`src/rtl/shift_pkg.sv`:
```
// Shared constants and helpers for the word serializer feeding the bidirectional shift register.
package shift_pkg;

    localparam logic [1:0] ST_IDLE  = 2'd0;
    localparam logic [1:0] ST_SHIFT = 2'd1;
    localparam logic [1:0] ST_DONE  = 2'd2;

    localparam logic DIR_LEFT  = 1'b0;
    localparam logic DIR_RIGHT = 1'b1;

    typedef enum logic [1:0] {
        IDLE  = ST_IDLE,
        SHIFT = ST_SHIFT,
        DONE  = ST_DONE
    } state_t;

    // Left shift sends MSB first, right shift sends LSB first, so the word lands unrotated downstream.
    function automatic int unsigned bit_idx(input int unsigned width, input int unsigned cnt,
                                            input logic dir);
        return (dir == DIR_RIGHT) ? cnt : (width - 1 - cnt);
    endfunction

endpackage

```
`src/rtl/shift_word_serializer.sv`:
```
// Serializes a handshaken parallel word into d/en/dir for a bidirectional shift register.
module shift_word_serializer
    import shift_pkg::*;
#(
    parameter int MSB = 16
) (
    input  logic           clk,
    input  logic           rst,
    input  logic [MSB-1:0] in_data,
    input  logic           in_dir,
    input  logic           in_valid,
    output logic           in_ready,
    output logic           d,
    output logic           en,
    output logic           dir,
    output logic           busy,
    output logic           done
);

    localparam int CW = $clog2(MSB);

    state_t         state_q, state_d;
    logic [CW-1:0]  cnt_q, cnt_d;
    logic [MSB-1:0] shadow_q, shadow_d;
    logic           dir_q, dir_d;
    logic           d_q, d_d;
    logic           en_q, en_d;
    logic           busy_q, busy_d;
    logic           done_q, done_d;

    assign in_ready = (state_q == IDLE);
    assign d        = d_q;
    assign en       = en_q;
    assign dir      = dir_q;
    assign busy     = busy_q;
    assign done     = done_q;

    // Outputs are computed one cycle ahead so every frame signal leaves straight from a flop.
    always_comb begin
        state_d  = state_q;
        cnt_d    = cnt_q;
        shadow_d = shadow_q;
        dir_d    = dir_q;
        d_d      = 1'b0;
        en_d     = 1'b0;
        busy_d   = 1'b0;
        done_d   = 1'b0;
        case (state_q)
            IDLE: begin
                cnt_d = '0;
                if (in_valid) begin
                    shadow_d = in_data;
                    dir_d    = in_dir;
                    state_d  = SHIFT;
                    en_d     = 1'b1;
                    busy_d   = 1'b1;
                    d_d      = in_data[CW'(bit_idx(MSB, 0, in_dir))];
                end
            end
            SHIFT: begin
                busy_d = 1'b1;
                if (cnt_q == CW'(MSB - 1)) begin
                    state_d = DONE;
                    done_d  = 1'b1;
                end else begin
                    cnt_d = cnt_q + CW'(1);
                    en_d  = 1'b1;
                    d_d   = shadow_q[CW'(bit_idx(MSB, 32'(cnt_d), dir_q))];
                end
            end
            DONE: begin
                state_d = IDLE;
            end
            default: begin
                state_d = IDLE;
            end
        endcase
    end

    always_ff @(posedge clk) begin
        if (rst) begin
            state_q  <= IDLE;
            cnt_q    <= '0;
            shadow_q <= '0;
            dir_q    <= 1'b0;
            d_q      <= 1'b0;
            en_q     <= 1'b0;
            busy_q   <= 1'b0;
            done_q   <= 1'b0;
        end else begin
            state_q  <= state_d;
            cnt_q    <= cnt_d;
            shadow_q <= shadow_d;
            dir_q    <= dir_d;
            d_q      <= d_d;
            en_q     <= en_d;
            busy_q   <= busy_d;
            done_q   <= done_d;
        end
    end

endmodule

```
`config.mk`:
```
export PLATFORM = ihp-sg13g2
export DESIGN_NAME = shift_word_serializer
export DESIGN_NICKNAME = d
export VERILOG_FILES = /design/src/rtl/shift_pkg.sv /design/src/rtl/shift_word_serializer.sv
export SDC_FILE = /design/constraint.sdc
export NUM_CORES = 1
export LEC_CHECK = 0
export BUFFER_PORTS_ARGS = -buffer_cell sg13g2_buf_2
export CAP_MARGIN = 20
export CORE_UTILIZATION = 41
export DETAILED_ROUTE_END_ITERATION = 8
export MAX_ROUTING_LAYER = Metal4
export SYNTH_ARGS = -nofsm -noshare
export SYNTH_HDL_FRONTEND = slang
export SYNTH_SLANG_ARGS = --single-unit
```
`constraint.sdc`:
```
create_clock -name clk -period 2.2 [get_ports clk]
set_clock_uncertainty 0.1 [all_clocks]
set_input_delay 0.11 -clock clk [delete_from_list [all_inputs] [get_ports clk]]
set_output_delay 0.11 -clock clk [all_outputs]
set_load 0.05 [all_outputs]
```
==> flow_metrics.tcl, run 1 <==
set metrics [dict create \
    outcome "completed" \
    grt_pass1_vias 1270 \
    ys_seq_elements 27 \
    yosysWarnings 1 \
    synth_seq_area_share_pct 50.6 \
    reg2reg_to "d$_SDFF_PP0_" \
    ir_drop_mv 3.18 \
    min_period_ns 1.31 \
    initial_core_util_pct 43.6 \
    final_cells 233 \
    postCtsSetupRepairBufs 0 \
    wirelength_metal2_mm 2.70 \
    viasPerCell 5.34 \
    slew_headroom_pct 89.6 \
    leakage_nw 184 \
    first_pass_iters 4 \
    syn_to_final_growth_pct 27.0 \
    rows 20 \
    r2r_slack_ns 0.89 \
    first_iter_violations 109 \
    ios 26 \
    worstMarginPinSlew_ns 0.261 \
    required_ns 2.18 \
    synth_cell_types 26 \
    critical_path_class "reg -> reg" \
    nFillCells 336 \
    regArea_um2 1320 \
    hpwl_mm 3.71 \
    finalCritPeriodShare_pct 59.5 \
    worstPathMaxFanout 7 \
    ant_nets 0 \
    tns_ns 0 \
    finalSetupViolCount 0 \
    antenna_cells 0 \
    chipWidth_um 115 \
    vias 1245 \
    grt_antenna_before_repair 0 \
    syn_avg_cell_area_um2 16.6 \
    p_per_area_nw_per_um2 299 \
    grt_max_degree 9 \
    cp-end-kind "flip-flop" \
    drv_cap 0 \
    tap_cells 0 \
    numCtsBuffers 5 \
    cts_tree "done" \
    min_to "busy$_SDFF_PP0_" \
    cts_buffer_depth 2 \
    port_buffers 25 \
    final_hold_viol_count 0 \
    top_layer "Metal4" \
    routed_wl_mm 4.74 \
    mappedNetlistArea_um2 2610 \
    clkTransAtPathRegs_ns 0.05 \
    die_area_um2 13200 \
    grt_use_total_pct 7.33 \
    min_path_type "in -> reg" \
    rsz0062_at_grt "false" \
    hp-start "in_valid" \
    max_freq_mhz 764 \
    clock-sinks 27 \
    arrival_ns 1.29 \
    ff2ff_path_depth 6 \
    wl_per_cell_um 20.4 \
    dpl.cell_count 210 \
    r2r_start "cnt_q[1]$_SDFFE_PP0P_" \
    drv_fanout 0 \
    worst_setup_path_start_kind "flip-flop" \
    cts_root_buffer "buf_4" \
    coreArea_um2 5990 \
    place_congestion 0.677 \
    dr_wl_metal3_mm 1.80 \
    grt_overflow 0 \
    wl_metal4_um 241 \
    drcViolationCount 0 \
    h-tree-depth 2 \
    holdPathStages 3 \
    fin_nets 254 \
    multi_input_area_um2 1100 \
    drv_slew 0 \
    grt_pass1_wl_mm 7.55 \
    postSynthCellCount 157 \
    die_y_um 115 \
    clkLatencyLatePin_ns 0.20 \
    drive_above_1_share_pct 13.7 \
]
-- power by group --
part           switching, W  internal (W)  total, W
combinational     0.0000555     0.0000541  0.000110
clock              0.000101     0.0000854  0.000186
sequential       0.00000925      0.000688  0.000697
total              0.000165      0.000828  0.000993
-- sequential cells by signal (all words and copies together), names as in the netlist --
name	cells
en	1
busy	1
cnt_q	4
state_q	2
dir	1
shadow_q	16
d	1
done	1
-- cells in the mapped netlist, drive strengths merged --
library cell | number | share of area (%)
nand2 | 41 | 11
dfrbpq | 27 | 51
a21oi | 19 | 6.6
nor2 | 11 | 3.3
buf | 8 | 5.3
inv | 8 | 1.7
nand2b | 6 | 2.1
nand3 | 5 | 1.7
o21ai | 5 | 1.7
a221oi | 3 | 1.7
and2 | 3 | 1.0
mux2 | 3 | 2.1
mux4 | 3 | 4.4
nor2b | 3 | 1.0
xor2 | 3 | 1.7
a22oi | 2 | 0.83
nand4 | 2 | 0.83
nor3 | 2 | 0.69
a21o | 1 | 0.49
tiehi | 1 | 0.28
xnor2 | 1 | 0.56
-- cell families after synthesis --
logic type             count (synthesis)  synth area share [%]
AND/OR/NAND/NOR                       73                  22.2
AO/OA/AOI/OAI                         30                  11.3
buffers and inverters                 16                  6.94
flip-flops                            27                  50.6
multiplexers                           6                  6.46
XOR/XNOR                               4                  2.22
other                                  1                 0.278
-- per-layer routing --
| layer | global-route usage (%) | vias to the layer above |
|---|---|---|
| Metal5 | - | - |
| Metal4 | 0.623 | 0 |
| Metal3 | 7.26 | 45 |
| Metal2 | 14.1 | 525 |
| Metal1 | - | 675 |
-- metrics by stage --
stage	hold WS [ns]	instance area [um2]	utilization, %	total power (W)	worst slack (ns)
final	0.0200	3320	55.4	0.000993	0.890
after global placement	0.181	2960	49.5	0.000794	0.927
after CTS	0.0136	3320	55.4	0.00100	0.884
after global routing	0.0196	3320	55.4	0.00103	0.776
after floorplan	0.0687	2800	-	0.000772	0.899
after detailed placement	0.186	2960	49.5	0.000797	0.907
-- placed cells by master, fill, tap and decap left out --
master	instances
nand2_1	41
dfrbpq_1	27
tiehi	27
buf_2	25
a21oi_1	19
dlygate4sd3_1	17
buf_1	10
nor2_1	9
inv_1	9
nand2b_1	6
o21ai_1	5
nand3_1	5
buf_4	5
nor2b_1	3
and2_1	3
a221oi_1	3
xor2_1	3
mux4_1	3
mux2_1	3
nor2_2	2
nand4_1	2
nor3_1	2
a22oi_1	2
xnor2_1	1
a21o_1	1
-- worst max-delay path by stage --
stage	start	to	slack [ns]	cells past startpoint
finish	cnt_q[1]$_SDFFE_PP0P_	d$_SDFF_PP0_	0.89	6
global route	cnt_q[1]$_SDFFE_PP0P_	d$_SDFF_PP0_	0.78	6
CTS	state_q[1]$_SDFFE_PP0P_	shadow_q[2]$_SDFFE_PP0P_	0.88	6
detailed placement	state_q[1]$_SDFFE_PP0P_	shadow_q[2]$_SDFFE_PP0P_	0.91	6
global placement	state_q[1]$_SDFFE_PP0P_	shadow_q[2]$_SDFFE_PP0P_	0.93	6
floorplan	dir$_SDFFE_PP0P_	d$_SDFF_PP0_	0.90	6
-- worst max-delay path: stages, from the launching register on --
cell and delay (ns):
dfrbpq_1 0.25, buf_1 0.17, nand2_1 0.18, o21ai_1 0.17, a221oi_1 0.11, o21ai_1 0.13, nand3_1 0.09
-- final cells by class --
class / instances / area share [%]
clock buffer: 5 / 2.19
clock inverter: 1 / 0.164
multi-input combinational: 113 / 33.2
inverter: 8 / 1.31
timing repair buffer: 52 / 17.4
tie: 27 / 5.90
sequential: 27 / 39.9
-- what timing repair did --
item | in CTS | in global routing
endpoints found under the hold margin | 17 | 0
hold buffers | 17 | 0
gates resized for setup | 0 | 0
No activity file was read; power rests on OpenSTA's default activity.
==> run 2, diff against run 1 <==
Settings changed: ABC_AREA set to 1.
Clock period 2.2 ns to 1.2 ns, I/O delays scaled along.
==> flow_metrics.tcl, run 2 <==
set metrics [dict create \
    outcome "completed" \
    grt_overflow 0 \
    place_congestion 0.606 \
    finalSetupViolCount 0 \
    dpl.cell_count 238 \
    hpwl_mm 3.57 \
    min_path_type "reg -> reg" \
    mappedNetlistArea_um2 2530 \
    mostFrequentLayoutCell "inv_1" \
    port_buffers 25 \
    clkTransAtPathRegs_ns 0.05 \
    max_freq_mhz 857 \
    numCtsBuffers 5 \
    final_hold_viol_count 0 \
    startpoint "cnt_q[0]$_SDFFE_PP0P_" \
    vias 1344 \
    final_cells 275 \
    synth_most_common_cell "inv_1" \
    ios 26 \
    place_ws_ns 0.00666 \
    critical_path_class "reg -> reg" \
    yosys.area.top_type_share_pct 52.2 \
    drv_slew 0 \
    chipWidth_um 114 \
    synth_ff_type "dfrbpq_1" \
    die_y_um 114 \
    largest_register_ff_count 16 \
    clock-sinks 27 \
    regMostFlops "shadow_q" \
    synth_cell_types 22 \
    worstPathMaxFanout 3 \
    stdcell_area_um2 3570 \
    worstMarginPinSlew_ns 0.166 \
    rsz0062_at_grt "true" \
    min_period_ns 1.17 \
    initial_core_util_pct 42.9 \
    slew_headroom_pct 93.4 \
    r2r_start "cnt_q[0]$_SDFFE_PP0P_" \
    synth_seq_area_share_pct 52.2 \
    required_ns 1.18 \
    postLayoutSetupSlackWorst_ns 0.0336 \
    viasPerCell 4.89 \
    yosysWarnings 1 \
    drv_cap 0 \
    cts_tree "done" \
    clkLatencyLatePin_ns 0.20 \
    mostFrequentLayoutCells "31 x inv_1, 29 x buf_2, 27 x tiehi" \
    place_area_um2 3020 \
    grt_antenna_before_repair 0 \
    post-route-util_pct 60.3 \
    routed_wl_mm 4.87 \
    path_buf_inv 1 \
    syn_to_final_growth_pct 40.8 \
    h-tree-depth 2 \
    die_area_um2 12900 \
    p_per_area_nw_per_um2 546 \
    grt_use_total_pct 7.62 \
    ant_nets 0 \
    grt_pass1_wl_mm 7.82 \
    fin_nets 294 \
    crit_chain "buf_8, xnor2_1, nand2_2, nor2_1, nor2_1, nand3_1, nand3_1, nand2_1, nand2_2, a21oi_2" \
    netlist_top_cells_count "31 x inv_1, 30 x nand2_1, 27 x dfrbpq_1" \
    hp-start "shadow_q[6]$_SDFFE_PP0P_" \
    largest_registers "shadow_q: 16 flops, cnt_q: 4 flops, state_q: 2 flops" \
    coreArea_um2 5910 \
    worst_setup_path_start_kind "flip-flop" \
    cp-end-kind "flip-flop" \
    rows 20 \
    first_pass_iters 4 \
    tap_cells 0 \
    arrival_ns 1.15 \
    yosysTopAreaCell "dfrbpq_1" \
    first_iter_violations 69 \
    postSynthCellCount 178 \
    slowest_delay_ns 0.22 \
    drive_above_1_share_pct 20.4 \
    drv_fanout 0 \
    ys_seq_elements 27 \
    grt_max_degree 9 \
    wl_per_cell_um 17.7 \
    cts_root_buffer "buf_4" \
    leakage_nw 167 \
    antenna_cells 0 \
    cts_buffer_depth 2 \
    drcViolationCount 0 \
    cp_slowest_cell "dfrbpq_2" \
    syn_avg_cell_area_um2 14.2 \
    finalCritPeriodShare_pct 97.2 \
    cp_top_family "simple AND/OR/NAND/NOR gates" \
    synthTopCellsByArea "dfrbpq_1 52%, a21oi_1 8.9%, nand2_1 8.6%, o21ai_1 6.8%, inv_1 6.7%" \
    ir_drop_mv 7.65 \
    grt_pass1_vias 1390 \
]
-- run 2: cells by family after synthesis --
logic type	synth area share, %
other cells	0.286
compound gates	16.7
flops	52.2
buf+inv	8.80
xor+xnor	1.72
simple gates	20.3
-- run 2: power breakdown --
part | total [W] | switching (W) | internal (W)
logic | 0.000278 | 0.000153 | 0.000125
registers | 0.00130 | 0.0000196 | 0.00128
clock network | 0.000368 | 0.000192 | 0.000175
-- run 2: path summary, 6_finish.rpt --
path                              end  slack, ns  cells past startpoint
max reg2reg              d$_SDFF_PP0_       0.03                     10
min          shadow_q[6]$_SDFFE_PP0P_       0.20                      2
min reg2reg  shadow_q[6]$_SDFFE_PP0P_       0.20                      2
max                      d$_SDFF_PP0_       0.03                     10
-- run 2: final cells by class --
class,instances,area [um2]
clock buffers,7,87.1
multi-input cells,112,1020
fillers,334,2350
repair buffers,69,758
flip-flops and latches,27,1330
inverters,32,178
tie cells,27,196
clock inverters,1,5.44
-- run 2: what timing repair did --
action	in CTS	in global routing
hold endpoints to repair	25	0
resized for setup	1	14
setup buffers	0	10
pin swaps	0	6
setup endpoints to repair	1	2
hold buffers	19	0
gates cloned	0	0
-- run 2: stage by stage --
stage	power [W]	TNS, ns	hold WS, ns
finish	0.00195	0	0.204
floorplan	0.00145	0	0.0595
CTS	0.00193	0	0.204
global placement	0.00152	0	0.124
detailed placement	0.00153	0	0.127
global route	0.00203	-0.0672	0.224
-- run 2: routing by layer --
layer	wire, um	vias to the layer above	part of all wire [%]	GRT usage, %
Metal1	-	759	-	-
Metal4	52	0	1.1	0
Metal3	2090	17	43	8.79
Metal2	2730	568	56	13.7
Metal5	0	-	0	-
-- run 2: tightest hold or removal path, stage by stage (launching register included) --
cell and delay, ns:
dfrbpq_1 0.17, inv_1 0.04, a21oi_1 0.06
==> run 3, diff against run 2 <==
Clock period 1.2 ns to 1.25 ns, I/O delays scaled along.
==> flow_metrics.tcl, run 3 (synthesized netlist as in run 2, its figures left out) <==
set metrics [dict create \
    cts_tree "done" \
    cts_buffer_depth 2 \
    clkTransAtPathRegs_ns 0.05 \
    first_iter_violations 51 \
    drv_slew 0 \
    worstMarginPinSlew_ns 0.176 \
    ant_nets 0 \
    clkLatencyLatePin_ns 0.20 \
    worstPathMaxFanout 5 \
    grt_use_total_pct 7.31 \
    mostFrequentLayoutCells "32 x inv_1, 31 x buf_2, 27 x tiehi, 25 x a21oi_1, 25 x dfrbpq_1" \
    initial_core_util_pct 42.9 \
    worst_setup_path_start_kind "flip-flop" \
    fin_nets 296 \
    numCtsBuffers 5 \
    finalSetupViolCount 0 \
    syn_to_final_growth_pct 41.2 \
    grt_antenna_before_repair 0 \
    max_freq_mhz 866 \
    hpwl_mm 3.45 \
    cp-end-kind "flip-flop" \
    stdcell_area_um2 3580 \
    largest_registers "shadow_q: 16 flops, cnt_q: 4 flops, state_q: 2 flops" \
    cp_top_family "simple AND/OR/NAND/NOR gates" \
    drcViolationCount 0 \
    routed_wl_mm 4.58 \
    mostFrequentLayoutCell "inv_1" \
    coreArea_um2 5910 \
    nFillCells 333 \
    outcome "completed" \
    largest_register_ff_count 16 \
    chipWidth_um 114 \
    ios 26 \
    slew_headroom_pct 93.0 \
    crit_chain "buf_2, nand2_1, nand2b_1, buf_1, nand3_1, nand2_1, nand3_1, nand3_1, nand2_1, nand2_2, a21oi_2" \
    vias 1315 \
    clock-sinks 27 \
    place_congestion 0.628 \
    viasPerCell 4.75 \
    critical_path_class "reg -> reg" \
    place_area_um2 3040 \
    first_pass_iters 4 \
    min_period_ns 1.15 \
    path_buf_inv 2 \
    port_buffers 25 \
    final_hold_viol_count 0 \
    antenna_cells 0 \
    die_area_um2 12900 \
    rsz0062_at_grt "true" \
    required_ns 1.24 \
    cts_root_buffer "buf_4" \
    min_path_type "reg -> reg" \
    p_per_area_nw_per_um2 521 \
    rows 20 \
    tap_cells 0 \
    grt_pass1_vias 1339 \
    grt_max_degree 9 \
    wl_per_cell_um 16.5 \
    drv_fanout 0 \
    grt_overflow 0 \
    drv_cap 0 \
    leakage_nw 164 \
    finalCritPeriodShare_pct 92.4 \
    drive_above_1_share_pct 20.6 \
    die_y_um 114 \
    h-tree-depth 2 \
    fin_hold_ws_ns 0.200 \
    grt_pass1_wl_mm 7.48 \
    regMostFlops "shadow_q" \
    ir_drop_mv 3.15 \
    arrival_ns 1.14 \
    slowest_delay_ns 0.19 \
    cp_slowest_cell "dfrbpq_1" \
]
[run 3: cell count changes in the layout (fill, tap and decap cells not counted), sizes merged]
| cell | before | now |
|---|---|---|
| buf | 57 | 59 |
[run 3: through the flow]
step / setup TNS (ns) / instances / setup slack (ns) / utilization [%] / total power (W)
finish: 0 / 277 / 0.0951 / 60.5 / 0.00187
global placement: -0.0281 / 238 / -0.0281 / 51.3 / 0.00147
global route: -0.0154 / 277 / -0.0154 / 60.5 / 0.00193
CTS: 0 / 268 / 0.0246 / 58.5 / 0.00186
detailed placement: -0.0414 / 238 / -0.0414 / 51.3 / 0.00147
floorplan: 0 / 204 / 0.0717 / - / 0.00139
[run 3: final cells by class]
cell class / count / area (um2) / area share, %
tie: 27 / 196 / 5.47
clock buffer: 7 / 87.1 / 2.43
timing repair buffer: 71 / 767 / 21.4
sequential: 27 / 1330 / 37.1
multi-input combinational: 112 / 1020 / 28.5
clock inverter: 1 / 5.44 / 0.152
inverter: 32 / 176 / 4.92
[run 3: power by group]
group / switching, W / internal (W)
clock network: 0.000181 / 0.000168
logic: 0.000146 / 0.000121
registers: 0.0000158 / 0.00123
[run 3: layer usage]
metal | vias up | wire, um | global-route usage (%) | part of all wire, %
Metal1 | 759 | - | - | -
Metal2 | 548 | 2500 | 13.6 | 55
Metal3 | 8 | 2040 | 8.11 | 45
Metal4 | 0 | 36 | 0 | 0.79
Metal5 | - | 0 | - | 0
[run 3: worst reg2reg max path: stages, from the launching register on]
cell	delay, ns
dfrbpq_1	0.19
buf_2	0.10
nand2_1	0.08
nand2b_1	0.08
buf_1	0.09
nand3_1	0.07
nand2_1	0.06
nand3_1	0.08
nand3_1	0.06
nand2_1	0.06
nand2_2	0.04
a21oi_2	0.04
[run 3: repair_timing]
item,4_1_cts,5_1_grt
gates cloned,0,0
pin swaps,1,5
hold buffers,19,0
gates resized for setup,0,14
endpoints found under the hold margin,25,0
setup endpoints to repair,1,3
setup buffers,3,9
[run 3: path summary, 6_finish.rpt]
path	slack, ns	start	depth (start not counted)	end
setup / recovery	0.1	cnt_q[1]$_SDFFE_PP0P_	11	d$_SDFF_PP0_
setup reg to reg	0.1	cnt_q[1]$_SDFFE_PP0P_	11	d$_SDFF_PP0_
hold / removal	0.20	shadow_q[14]$_SDFFE_PP0P_	2	shadow_q[14]$_SDFFE_PP0P_
hold reg to reg	0.20	shadow_q[14]$_SDFFE_PP0P_	2	shadow_q[14]$_SDFFE_PP0P_
